===== src/rtl/sseg_mux_display.sv =====
// Time-multiplexed hex seven-segment driver with anti-ghost blanking,
// leading-zero suppression, per-digit decimal points and frame-synchronous updates.
module sseg_mux_display #(
    parameter int unsigned DIGITS         = 4,
    parameter int unsigned DATA_WIDTH     = 16,
    parameter int unsigned REFRESH_DIV    = 50000,
    parameter int unsigned BLANK_CYCLES   = 500,
    parameter bit          SEG_ACTIVE_LOW = 1'b1,
    parameter bit          DIG_ACTIVE_LOW = 1'b1
) (
    input  logic                  clk,
    input  logic                  reset,
    input  logic [DATA_WIDTH-1:0] value,
    input  logic                  load,
    input  logic [DIGITS-1:0]     dp_mask,
    input  logic                  enable,
    input  logic                  lz_blank,
    output logic [7:0]            sseg_indicator,
    output logic [DIGITS-1:0]     digits,
    output logic                  frame_done
);

    localparam int unsigned PRE_W = (REFRESH_DIV > 1) ? $clog2(REFRESH_DIV) : 1;
    localparam int unsigned IDX_W = (DIGITS > 1) ? $clog2(DIGITS) : 1;
    localparam int unsigned NIB_W = 4 * DIGITS;

    localparam logic [PRE_W-1:0]  PRE_LAST  = PRE_W'(REFRESH_DIV - 1);
    localparam logic [PRE_W-1:0]  BLANK_END = PRE_W'(BLANK_CYCLES);
    localparam logic [IDX_W-1:0]  IDX_LAST  = IDX_W'(DIGITS - 1);
    localparam logic [7:0]        SEG_OFF   = SEG_ACTIVE_LOW ? 8'hFF : 8'h00;
    localparam logic [DIGITS-1:0] DIG_OFF   = DIG_ACTIVE_LOW ? {DIGITS{1'b1}} : {DIGITS{1'b0}};

    logic [PRE_W-1:0]  prescaler;
    logic [IDX_W-1:0]  index;
    logic [NIB_W-1:0]  shadow;
    logic [NIB_W-1:0]  active;
    logic [DIGITS-1:0] dp_shadow;
    logic [DIGITS-1:0] dp_active;

    logic              slot_end_c;
    logic              frame_end_c;
    logic [3:0]        nib_c;
    logic              dp_c;
    logic              blank_c;
    logic              upper_zero_c;
    logic              lit_c;
    logic [7:0]        seg_on_c;
    logic [DIGITS-1:0] dig_on_c;
    logic [7:0]        sseg_next_c;
    logic [DIGITS-1:0] digits_next_c;

    // Active-high glyph, bit0=a .. bit6=g
    function automatic logic [6:0] hex_glyph(input logic [3:0] n);
        logic [6:0] g;
        case (n)
            4'h0: g = 7'h3F;
            4'h1: g = 7'h06;
            4'h2: g = 7'h5B;
            4'h3: g = 7'h4F;
            4'h4: g = 7'h66;
            4'h5: g = 7'h6D;
            4'h6: g = 7'h7D;
            4'h7: g = 7'h07;
            4'h8: g = 7'h7F;
            4'h9: g = 7'h6F;
            4'hA: g = 7'h77;
            4'hB: g = 7'h7C;
            4'hC: g = 7'h39;
            4'hD: g = 7'h5E;
            4'hE: g = 7'h79;
            default: g = 7'h71;
        endcase
        return g;
    endfunction

    assign slot_end_c  = (prescaler == PRE_LAST);
    assign frame_end_c = slot_end_c && (index == IDX_LAST);

    // Select the current digit's nibble/dp and decide leading-zero suppression,
    // scanning from the most significant digit down.
    always_comb begin
        nib_c        = 4'h0;
        dp_c         = 1'b0;
        blank_c      = 1'b0;
        upper_zero_c = 1'b1;
        for (int k = DIGITS - 1; k >= 0; k--) begin
            upper_zero_c = upper_zero_c & (active[4*k +: 4] == 4'h0);
            if (IDX_W'(k) == index) begin
                nib_c   = active[4*k +: 4];
                dp_c    = dp_active[k];
                blank_c = lz_blank && (k != 0) && upper_zero_c;
            end
        end
    end

    always_comb begin
        lit_c         = enable && (prescaler >= BLANK_END);
        seg_on_c      = {dp_c, blank_c ? 7'h00 : hex_glyph(nib_c)};
        dig_on_c      = DIGITS'(1) << index;
        sseg_next_c   = SEG_OFF;
        digits_next_c = DIG_OFF;
        if (lit_c) begin
            sseg_next_c   = SEG_ACTIVE_LOW ? ~seg_on_c : seg_on_c;
            digits_next_c = DIG_ACTIVE_LOW ? ~dig_on_c : dig_on_c;
        end
    end

    always_ff @(posedge clk) begin
        if (reset) begin
            prescaler      <= '0;
            index          <= '0;
            shadow         <= '0;
            active         <= '0;
            dp_shadow      <= '0;
            dp_active      <= '0;
            frame_done     <= 1'b0;
            sseg_indicator <= SEG_OFF;
            digits         <= DIG_OFF;
        end else begin
            prescaler <= slot_end_c ? '0 : prescaler + PRE_W'(1);
            if (slot_end_c) begin
                index <= (index == IDX_LAST) ? '0 : index + IDX_W'(1);
            end
            // Frame boundary takes the pre-edge shadow; a coincident load lands next frame
            if (frame_end_c) begin
                active    <= shadow;
                dp_active <= dp_shadow;
            end
            if (load) begin
                shadow    <= NIB_W'(value);
                dp_shadow <= dp_mask;
            end
            frame_done     <= frame_end_c;
            sseg_indicator <= sseg_next_c;
            digits         <= digits_next_c;
        end
    end

endmodule

===== config.mk =====
export PLATFORM = asap7
export DESIGN_NAME = sseg_mux_display
export DESIGN_NICKNAME = d
export VERILOG_FILES = /design/src/rtl/sseg_mux_display.sv
export SDC_FILE = /design/constraint.sdc
export NUM_CORES = 1
export LEC_CHECK = 0
export ABC_AREA = 1
export CORE_MARGIN = 2
export CORE_UTILIZATION = 63
export CORNER = WC
export CTS_CLUSTER_DIAMETER = 20
export CTS_CLUSTER_SIZE = 28
export DETAILED_ROUTE_END_ITERATION = 8
export DONT_BUFFER_PORTS = 1
export PLACE_DENSITY_LB_ADDON = 0.08
export RECOVER_POWER = 25
export SYNTH_ARGS = -nofsm -noshare
export SYNTH_HDL_FRONTEND = slang
export SYNTH_SLANG_ARGS = --single-unit

===== constraint.sdc =====
# times in ps, capacitances in fF
create_clock -name clk -period 454 [get_ports clk]
set_input_delay 0 -clock clk [delete_from_list [all_inputs] [get_ports clk]]
set_output_delay 0 -clock clk [all_outputs]
set_load 1 [all_outputs]

After elaboration in Yosys (flattened, before gate mapping)
Memory sizes are Yosys's and may differ from the RTL's.
Cells that the tools add are included.
W data, S select, Z words.
{"block": "word_totals", "register_bits": 71, "romBits": 112, "output_inout_bits": 13, "memories": 1}
{"memory": "(no name shown)", "words": 16, "word_bits": 7, "read_ports": 1, "rd_clocked_by_memory_dff": 0, "wr": 0, "line_no": "55", "text": "case (n)"}
{"block": "op_classes", "n_addsub": 2, "order_cmp": 1, "eq_ne": 5, "shift": 1, "mux": 14, "bitwise_logic": 5, "reduce_logical": 11}
{"op": "$add A16 B1 Y16 const B", "count": 1}
{"op": "$eq A16 B16 Y1 const B", "count": 1}
{"op": "$ge A16 B9 Y1 const B", "count": 1}
{"op": "$mux W4", "count": 4}
{"op": "$logic_not A4 Y1", "count": 3}
{"op": "$mux W1", "count": 8}
{"op": "$not A8 Y8", "count": 1}
{"op": "$mux W7", "count": 1}
{"op": "$logic_and A1 B1 Y1", "count": 5}
{"op": "$eq A2 B2 Y1 const A", "count": 2}
{"op": "$not A4 Y4", "count": 1}
{"op": "$reduce_or A2 Y1", "count": 2}
{"op": "$shl A1 B2 Y4 const A", "count": 1}
{"op": "$add A2 B1 Y2 const B", "count": 1}
{"op": "$and A1 B1 Y1", "count": 2}
{"op": "$eq A1 B2 Y1 const A", "count": 1}
{"op": "$eq A2 B2 Y1 const B", "count": 1}
{"op": "$logic_not A2 Y1", "count": 1}
{"op": "$mux W2", "count": 1}
{"op": "$not A1 Y1", "count": 1}

Depth between registers and ports, before layout
Gate-level depths: netlist of the first run.
{"block": "depth", "word_depth": 8, "depth_mapped": 11}

Worst setup path before layout of the first run
OpenSTA, ideal clock, no wires.
{"block": "synth_timing", "path_type": "reg2reg", "startpoint": "register prescaler[0]", "endpoint": "register prescaler[7]", "setup_time_ps": 29.2, "t_arrival_ps": 364.7, "required_ps": 424.8, "path_slack_ps": 60.1, "stages_incl_launch_ff": 9, "path_buffers": 1, "period_less_slack_ps": 393.9, "cell_sequence": "DFFHQNx1 NOR2x2 NAND2x2 NOR2x2 NAND2x2 NOR2x2 NOR2x1 BUFx3 AND3x2"}
{"block": "synth_between", "elab_chain_len": 2, "word_cells_on_any_way": 3, "classes_between": "1 x add/sub; 1 x eq/ne; 1 x reduce/logical"}
{"element": "from (decl)", "line_no": "33", "text": "logic [PRE_W-1:0] prescaler;"}
{"element": "from (signal assigned)", "line_no": "120", "text": "prescaler <= slot_end_c ? '0 : prescaler + PRE_W'(1);"}
{"element": "parallel branches: the longest is 2 deep, another holds $add A16 B1 Y16"}
Several ways; the timed one is not identified.
A chain may end at the register's enable or synchronous reset.

Worst setup path in the final report of the first run
{"block": "layout_timing", "startpoint": "register index[0]", "endpoint": "register sseg_indicator[3]"}
{"block": "layout_between", "elab_chain_len": 8, "word_cells_on_any_way": 15, "classes_between": "3 x eq/ne; 9 x mux; 1 x bitwise; 1 x reduce/logical; 1 x memory"}
{"element": "from (decl)", "line_no": "34", "text": "logic [IDX_W-1:0] index;"}
{"element": "from (signal assigned)", "line_no": "122", "text": "index <= (index == IDX_LAST) ? '0 : index + IDX_W'(1);"}
{"element": "$eq A2 B2 Y1", "line_no": "88", "text": "if (IDX_W'(k) == index) begin"}
{"element": "$mux W4 (4 in series)", "line_no": "88"}
{"element": "$mem_v2 Z16 W7"}
{"element": "$mux W7 *", "line_no": "98", "text": "seg_on_c = {dp_c, blank_c ? 7'h00 : hex_glyph(nib_c)};"}
{"element": "$not A8 Y8 *", "line_no": "103", "text": "sseg_next_c = SEG_ACTIVE_LOW ? ~seg_on_c : seg_on_c;"}
{"element": "to (signal assigned)", "line_no": "134", "text": "sseg_indicator <= sseg_next_c;"}
{"element": "to (decl)", "line_no": "18", "text": "output logic [7:0] sseg_indicator,"}
Mark *: on every way between the ends. The rest lies on a longest branch, timed or not.

==> metrics.csv, run 1 <==
stage;metric;value;unit
worst_setup_path;CP max stage delay;112;ps
worst_setup_path;cell family with most CP delay;simple AND/OR/NAND/NOR gates;
floorplanning;Initial Util;65.3;%
yosys;#FFs+latches synth;71;
yosys;area leader, netlist;DFFHQNx1;
worst_setup_path;WP depth;10;
sta;Max Slew Vio Count;0;
grt;GR Util M2;14.4;%
worst_setup_path;CP bufs+invs;3;
min_path;Hold Crit Depth;3;
yosys;Synth Flop Type;DFFHQNx1;
worst_setup_path;critical path peak fanout;9;
drt;DRT Wirelength;1080;um
floorplanning;Die Footprint;181;um2
finish;Final Util;78.5;%
cts;clock buffer count from CTS;9;
cts;CTS tree;built;
yosys;Mean Syn Cell Area;0.128;um2
grt;GR Layer Usage M4;2.13;%
cts;Clock Latency Late Sink;101;ps
drt;WL M2;386;um
yosys;Synth Net Count;465;
grt;busiest grt layer;M3;
finish;ANT cells;0;
drt;# DRC;0;
power;Peak supply drop;2.11;mV
outcome;status;finished, final reports clean;
cts;htree depth;3;
drt;ANT nets after route;0;
sta;Final Hold Viols;0;
yosys;register area share after synthesis;36.8;%
floorplanning;Die Y-Extent;13.5;um
floorplanning;Die X;13.5;um
flow_run;max_cap viols;0;
cts;Clock Sinks;71;
grt;Remaining Overflow, GRT;0;
yosys;Syn. warnings;1;
drt;vias post-DR;3980;
worst_setup_path;Worst R2R Path Depth;10;
yosys;Mapped Cells;440;
sta;Setup TNS Final;0;ps
sta;# setup viols final;0;
drt;M4 wire len;70;um
finish;number of filler cells placed in the layout;404;
grt;overall routing resource usage;7.30;%
drt;drt wl/cell;1.71;um
grt;largest net degree at the start of global routing;26;
worst_setup_path;Crit path top cell by count;NAND2x1;
yosys;Post-synth ARST share;0;%
cts;CTS clk-pin slew, worst paths;64;ps
floorplanning;Core Footprint;86.3;um2
worst_setup_path;Setup crit end kind;register;
floorplanning;num ports;38;
yosys;top cell type's share of synthesized area;36.8;%
grt;number of global-route vias before repair;3850;
place;IO Port Bufs;0;
drt;initial DRC count;72;
worst_setup_path;Slowest-stage cell, CP;DFFHQNx1;
sta;Tmin final;438;ps
drt;M3 wire len;573;um
place;dpl hpwl;660;um
power;PD cells;4580;mW/mm2
sta;fmax;2280;MHz
drt;First-pass DRT Iterations;3;
drt;vias per inst;6.32;
place;RePlAce Congestion;0.553;
sta;Max-slew headroom;28.0;%
worst_setup_path;Worst Path Required;533;ps
yosys;Area contributors post-synth;DFFHQNx1 37%, NAND3x1 8.8%, OA21x2 7.6%;
yosys;post-synth cell types;30;
min_path;Worst Hold Class;input port to register;
power;leak pwr;870;nW
yosys;Post-synth top cells;71 x DFFHQNx1, 71 x INVx1, 42 x OA21x2;
grt;wire length of the first global-routing pass;1740;um
finish;nets@finish;582;
cts;CTS Root Cell;BUFx2;
floorplanning;Rows;34;
cts;clk buf depth;2;
yosys;mapped cell area;56.3;um2
worst_setup_path;Critical Path, Cell by Cell;BUFx3 > INVx5 > NOR2x1 > INVx1 > NAND2x1 > OAI21x1 > NAND2x1 > AOI21x1 > NAND2x1 > NAND2x2;
grt;global routing usage on M3;16.0;%
worst_setup_path;Worst Path Arrival;517;ps
sta;RSZ-0062 raised after global routing;false;
sta;period utilization;96.4;%
finish;ratio of cells with drive above 1 in the final layout;39.9;%
worst_setup_path;Worst setup SP type;register;
sta;worst slew pin tran;230;ps
finish;Synth-to-Final Area Change;20.3;%
worst_setup_path;Crit Path Class;register to register;
sta;Fin Clk Skew;11.2;ps
==> state kept, by name (all words and copies together), names as in the netlist <==
signal	cells
dp_shadow	4
index	2
dp_active	4
shadow	16
digits	4
frame_done	1
sseg_indicator	8
active	16
prescaler	16
==> final cells by class <==
cell class	count	area (um2)	share of cell area [%]
Clock buffer	14	2.14	3.16
Clock inverter	2	0.423	0.624
Inverter	74	3.35	4.95
Multi-Input combinational cell	271	29.6	43.6
Sequential cell	71	20.7	30.6
Tap cell	68	1.98	2.93
Timing Repair Buffer	130	9.58	14.1
==> cells in the final DEF, fill, tap and decap left out <==
cell / netlist / routed
AND2x2: 10 / 10
AND3x1: 12 / 12
AND3x2: 6 / 6
AND4x1: 2 / 2
AO21x1: 29 / 29
AO21x2: 1 / 1
AO221x1: 1 / 1
AOI21x1: 36 / 36
AOI22x1: 1 / 1
BUFx10: 0 / 3
BUFx2: 12 / 134
BUFx24: 0 / 2
BUFx3: 7 / 4
BUFx5: 0 / 1
CKINVDCx5p33: 0 / 1
DFFHQNx1: 71 / 71
INVx1: 71 / 71
INVx2: 1 / 1
INVx4: 1 / 1
INVx5: 1 / 2
NAND2x1: 31 / 31
NAND2x2: 7 / 7
NAND3x1: 31 / 31
NOR2x1: 29 / 29
NOR2x2: 5 / 5
NOR3x1: 5 / 5
OA21x2: 42 / 42
OAI21x1: 13 / 13
OR2x2: 1 / 1
OR3x1: 5 / 5
OR4x1: 1 / 1
XOR2x2: 3 / 3
==> logic make-up (layout without fill, tap and decap cells) <==
| family | Yosys count | after routing | share of synthesized area (%) |
|---|---|---|---|
| buf+inv | 98 | 220 | 10.7 |
| xor+xnor | 3 | 3 | 0.855 |
| compound gates | 123 | 123 | 23.0 |
| simple gates | 145 | 145 | 28.7 |
| flops | 71 | 71 | 36.8 |
==> power breakdown <==
group          internal, W  total (W)  switching, W
registers         0.000148   0.000149    0.00000134
logic            0.0000176  0.0000309     0.0000126
clock network    0.0000745   0.000130     0.0000556
==> stage by stage <==
| stage | total power (W) | area [um2] | cells | setup slack [ps] | hold slack, ps |
|---|---|---|---|---|---|
| after floorplan | 0.000170 | 56.3 | 440 | 60.1 | 17.1 |
| final | 0.000310 | 67.7 | 630 | 16.2 | 4.45 |
| after global routing | 0.000318 | 67.7 | 630 | 1.93 | -0.496 |
| after CTS | 0.000309 | 66.9 | 619 | 10.0 | -47.7 |
| after global placement | 0.000169 | 56.7 | 499 | 24.0 | -2.40 |
| after detailed placement | 0.000169 | 56.7 | 499 | 19.4 | -1.59 |
==> worst min-delay path, stage by stage <==
cell     delay, ps
BUFx2           19
BUFx2           83
AOI21x1         31
==> worst paths after layout <==
kind                               start                      endpoint  slack [ps]
setup reg to reg   index[0]$_SDFFE_PP0P_  sseg_indicator[3]$_SDFF_PP1_          16
hold reg to reg   active[4]$_SDFFE_PP0P_        active[4]$_SDFFE_PP0P_          98
hold / removal                     reset       active[14]$_SDFFE_PP0P_           4
setup / recovery   index[0]$_SDFFE_PP0P_  sseg_indicator[3]$_SDFF_PP1_          16
==> per-layer routing <==
metal | part of all wire, % | vias up
M7 | 0 | -
M6 | 0 | 0
M5 | 4.4 | 0
M4 | 6.5 | 45
M3 | 53 | 153
M2 | 36 | 2132
M1 | - | 1650
==> timing repair <==
action	in CTS	in global routing
setup buffers	0	2
hold buffers	104	9
hold endpoints to repair	69	11
resized for setup	0	3
setup endpoints to repair	0	6
(Power assumes the default switching activity.)
==> inputs of run 2 (changes only) <==
==> constraint.sdc (replaced) <==
# times in ps, capacitances in fF
create_clock -name clk -period 450 [get_ports clk]
set_input_delay 0 -clock clk [delete_from_list [all_inputs] [get_ports clk]]
set_output_delay 0 -clock clk [all_outputs]
set_load 1 [all_outputs]
==> run 2 against run 1 <==
Compared with the run above:
- cell area fell by 2.9%
- sequential power barely moved
- critical path type unchanged
- critical endpoint is now sseg_indicator[1]$_SDFF_PP1_
- non-clock buffer count decreased by 11
- via count shrank 3.4%
==> metrics.csv, run 2 (same netlist as run 1, synthesis figures left out) <==
stage;metric;value;unit
outcome;status;finished, final reports clean;
grt;overall routing resource usage;6.80;%
cts;CTS tree;built;
grt;global routing usage on M3;14.3;%
power;PD cells;3900;mW/mm2
finish;number of filler cells placed in the layout;423;
drt;initial DRC count;86;
place;IO Port Bufs;0;
grt;Remaining Overflow, GRT;0;
floorplanning;Core Footprint;86.3;um2
worst_setup_path;Setup crit end kind;register;
worst_setup_path;Slowest-stage cell, CP;DFFHQNx1;
cts;Clock Sinks;71;
sta;Fin Clk Skew;10.1;ps
sta;# setup viols final;0;
sta;Hold Worst Slack;4.22;ps
grt;wire length of the first global-routing pass;1630;um
sta;Tmin final;437;ps
min_path;Worst Hold Class;input port to register;
worst_setup_path;Critical Path, Cell by Cell;BUFx2 > NOR2x2 > AND2x2 > INVx1 > AOI21x1 > BUFx2 > NAND2x1 > NAND2x1 > AOI21x1 > OAI21x1;
sta;fmax;2290;MHz
power;Design Power;0.000256;W
finish;Synth-to-Final Area Change;16.8;%
sta;Final Hold Viols;0;
finish;nets@finish;571;
finish;ratio of cells with drive above 1 in the final layout;38.7;%
grt;largest net degree at the start of global routing;26;
place;RePlAce Congestion;0.573;
drt;# DRC;0;
drt;vias post-DR;3846;
drt;drt wl/cell;1.61;um
finish;ANT cells;0;
worst_setup_path;CP max stage delay;102;ps
worst_setup_path;critical path peak fanout;7;
worst_setup_path;r2r startpoint;index[0]$_SDFFE_PP0P_;
worst_setup_path;Worst setup SP type;register;
cts;clk buf depth;2;
sta;period utilization;97.1;%
cts;CTS clk-pin slew, worst paths;57;ps
drt;DRT Wirelength;997;um
cts;clock buffer count from CTS;9;
finish;most frequent cells in the layout;124 x BUFx2, 71 x INVx1, 71 x DFFHQNx1;
worst_setup_path;Worst Path Arrival;510;ps
cts;Clock Latency Late Sink;98;ps
power;Peak supply drop;1.37;mV
finish;Largest regs;active: 16 flops, prescaler: 16 flops, shadow: 16 flops;
floorplanning;Die Footprint;181;um2
floorplanning;Initial Util;65.3;%
floorplanning;Die X;13.5;um
flow_run;max_cap viols;0;
power;leak pwr;836;nW
sta;Max-slew headroom;25.4;%
finish;commonest non-fill, non-tap cell in the layout;BUFx2;
floorplanning;Die Y-Extent;13.5;um
grt;GR Util M2;14.1;%
drt;First-pass DRT Iterations;4;
floorplanning;Rows;34;
sta;worst slew pin tran;239;ps
place;pre-CTS setup slack;14.0;ps
worst_setup_path;Critical Path Start;index[0]$_SDFFE_PP0P_;
worst_setup_path;Worst Path Required;524;ps
floorplanning;num ports;38;
grt;number of global-route vias before repair;3637;
drt;vias per inst;6.21;
sta;Max Slew Vio Count;0;
grt;busiest grt layer;M3;
place;dpl hpwl;652;um
sta;final worst slack;13.3;ps
min_path;hold_sp;enable;
grt;GR Layer Usage M4;2.24;%
drt;ANT nets after route;0;
cts;htree depth;3;
cts;CTS Root Cell;BUFx2;
worst_setup_path;Crit Path Class;register to register;
run 2: worst paths after layout:
kind	endpoint	slack (ps)	cells after the start
max reg2reg	sseg_indicator[1]$_SDFF_PP1_	13	10
max	sseg_indicator[1]$_SDFF_PP1_	13	10
min reg2reg	active[4]$_SDFFE_PP0P_	97	2
min	digits[3]$_SDFF_PP1_	4	6
run 2: critical path: cells and delay by family (launching register included):
kind,cells,cell delay (ps)
compound gates,3,73
buf+inv,3,108
flops,1,102
simple gates,4,128
run 2: stage by stage:
stage                     setup TNS, ps  cells  utilization, %  instance area (um2)
final                                 0    619            76.2                 65.7
after global placement                0    499            65.9                 56.8
after CTS                             0    607            75.1                 64.7
after global routing             -0.264    619            76.2                 65.7
after detailed placement              0    499            65.9                 56.8
after floorplan                       0    440               -                 56.3
run 2: final cells by class:
cell class | instances | area (um2) | share of cell area [%]
clock inverter | 5 | 0.408 | 0.621
multi-input combinational | 271 | 29.6 | 45.0
tap | 68 | 1.98 | 3.02
timing repair buffer | 119 | 8.94 | 13.6
clock buffer | 11 | 0.802 | 1.22
sequential | 71 | 20.7 | 31.5
inverter | 74 | 3.35 | 5.10
run 2: power breakdown:
part           internal, W  switching (W)
Clock            0.0000236      0.0000534
Sequential        0.000149     0.00000132
Combinational    0.0000161      0.0000119
run 2: per-layer routing:
layer	wire length (um)	up-vias
M1	-	1628
M2	377	2027
M3	506	154
M4	72	37
M5	40	0
M6	0	0
M7	0	-
run 2: what timing repair did:
item	4_1_cts	5_1_grt
resized for setup	0	5
setup endpoints to repair	0	8
hold buffers	92	8
endpoints found under the hold margin	68	8
setup buffers	0	4
==> inputs of run 3 (changes only) <==
--- a/config.mk
+++ b/config.mk
@@ -7,7 +7,7 @@
 export LEC_CHECK = 0
 export ABC_AREA = 1
 export CORE_MARGIN = 2
-export CORE_UTILIZATION = 63
+export CORE_UTILIZATION = 48
 export CORNER = WC
 export CTS_CLUSTER_DIAMETER = 20
 export CTS_CLUSTER_SIZE = 28
==> run 3 against run 2 <==
Compared with the run above:
- total power up 6.1%
- register-to-register slack got worse by 10 ps
- clock skew down 4.0 ps
- worst hold slack better by 6.6 ps
- routed wire length increased by 0.90%
- largest cell class unchanged
==> metrics.csv, run 3 (same netlist as run 1, synthesis figures left out) <==
stage;metric;value;unit
place;dpl hpwl;671;um
finish;nets@finish;552;
grt;Remaining Overflow, GRT;0;
cts;Clock Sinks;71;
drt;WL M2;441;um
drt;M4 wire len;67;um
drt;drt wl/cell;1.65;um
drt;initial DRC count;78;
grt;overall routing resource usage;5.72;%
floorplanning;Rows;39;
floorplanning;Die Footprint;220;um2
worst_setup_path;Crit Path Class;register to register;
finish;most frequent cells in the layout;100 x BUFx2, 70 x INVx1, 70 x DFFHQNx1;
sta;RSZ-0062 raised after global routing;true;
cts;htree depth;3;
grt;wire length of the first global-routing pass;1690;um
power;Design Power;0.000272;W
drt;# DRC;0;
drt;First-pass DRT Iterations;3;
drt;ANT nets after route;0;
sta;worst slew pin tran;221;ps
sta;Tmin final;447;ps
sta;# setup viols final;0;
place;IO Port Bufs;0;
finish;Reg area;20.7;um2
sta;Fin Clk Skew;6.10;ps
finish;number of filler cells placed in the layout;594;
worst_setup_path;Worst setup SP type;register;
outcome;status;finished, final reports clean;
sta;fmax;2240;MHz
floorplanning;num ports;38;
worst_setup_path;Setup crit end kind;register;
finish;ANT cells;0;
finish;commonest non-fill, non-tap cell in the layout;BUFx2;
drt;vias post-DR;3778;
place;RePlAce Congestion;0.535;
worst_setup_path;critical path peak fanout;43;
grt;largest net degree at the start of global routing;44;
cts;CTS Root Cell;BUFx4;
cts;CTS clk-pin slew, worst paths;33;ps
floorplanning;Die X;14.8;um
floorplanning;Die Y-Extent;14.8;um
floorplanning;Core Footprint;113;um2
worst_setup_path;Worst Path Required;518;ps
power;PD cells;4180;mW/mm2
floorplanning;Initial Util;49.7;%
finish;Synth-to-Final Area Change;15.5;%
power;leak pwr;818;nW
drt;vias per inst;6.20;
cts;Clock Latency Late Sink;91;ps
sta;Max-slew headroom;30.8;%
flow_run;max_cap viols;0;
sta;Max Slew Vio Count;0;
sta;Setup TNS Final;0;ps
power;Peak supply drop;2.30;mV
min_path;Worst Hold Class;input port to register;
cts;clk buf depth;2;
cts;clock buffer count from CTS;9;
grt;number of global-route vias before repair;3662;
drt;M3 wire len;454;um
sta;period utilization;99.3;%
finish;area of the multi-input gates;29.6;um2
worst_setup_path;Worst Path Arrival;515;ps
cts;CTS tree;built;
drt;DRT Wirelength;1010;um
finish;ratio of cells with drive above 1 in the final layout;36.9;%
finish;Largest regs;active: 16 flops, prescaler: 16 flops, shadow: 16 flops;
sta;Final Hold Viols;0;
==> run 3: cell count changes in the layout (fill, tap and decap cells not counted), sizes merged <==
cell	change
BUF	-15
INV	-5
==> run 3: layer usage <==
layer | global-route usage (%) | vias to the layer above | part of all wire, %
M1 | - | 1589 | -
M2 | 13.3 | 2032 | 44
M3 | 10.1 | 124 | 45
M4 | 2.13 | 33 | 6.7
M5 | 2.59 | 0 | 4.3
M6 | 0 | 0 | 0
M7 | 0 | - | 0
==> run 3: worst max-delay path: stages, from the launching register on <==
cell	delay, ps
DFFHQNx1	101
NOR2x2	34
NAND2x2	29
NOR2x2	33
NAND2x2	36
NOR2x2	29
BUFx6f	56
XOR2x2	66
NOR2x1	15
==> run 3: worst paths after layout <==
kind	start	endpoint	cells after the start	slack, ps
min reg2reg	active[4]$_SDFFE_PP0P_	active[4]$_SDFFE_PP0P_	2	99
max reg2reg	prescaler[0]$_SDFF_PP0_	index[0]$_SDFFE_PP0P_	8	3
min	enable	digits[1]$_SDFF_PP1_	6	11
max	prescaler[0]$_SDFF_PP0_	index[0]$_SDFFE_PP0P_	8	3
==> run 3: stage by stage <==
step	cell area [um2]	util [%]	cells	hold slack, ps	setup slack (ps)
2_1_floorplan	56.3	-	440	17.1	56.1
3_3_place_gp	57.0	50.4	507	-4.02	-5.41
3_5_place_dp	57.0	50.4	507	-3.25	-14.5
4_1_cts	64.9	57.4	609	10.5	0.0528
5_1_grt	65.0	57.4	609	10.7	-5.14
6_report	65.0	57.4	609	10.8	3.20
==> run 3: cell type report <==
cell class	count	share of cell area [%]
Clock buffer	15	2.36
Multi-Input combinational cell	271	45.6
Sequential cell	71	31.9
Timing Repair Buffer	100	11.5
Tap cell	78	3.50
Inverter	74	5.18
==> run 3: power by group <==
part	switching (W)	total, W	internal (W)
registers	0.00000128	0.000151	0.000150
clock network	0.0000483	0.0000935	0.0000452
logic	0.0000114	0.0000269	0.0000149
==> run 3: what timing repair did <==
action | in CTS | in global routing
hold endpoints to repair | 68 | 0
hold buffers | 87 | 0
resized for setup | 1 | 2
setup endpoints to repair | 5 | 9
setup buffers | 0 | 0
gates cloned | 0 | 0
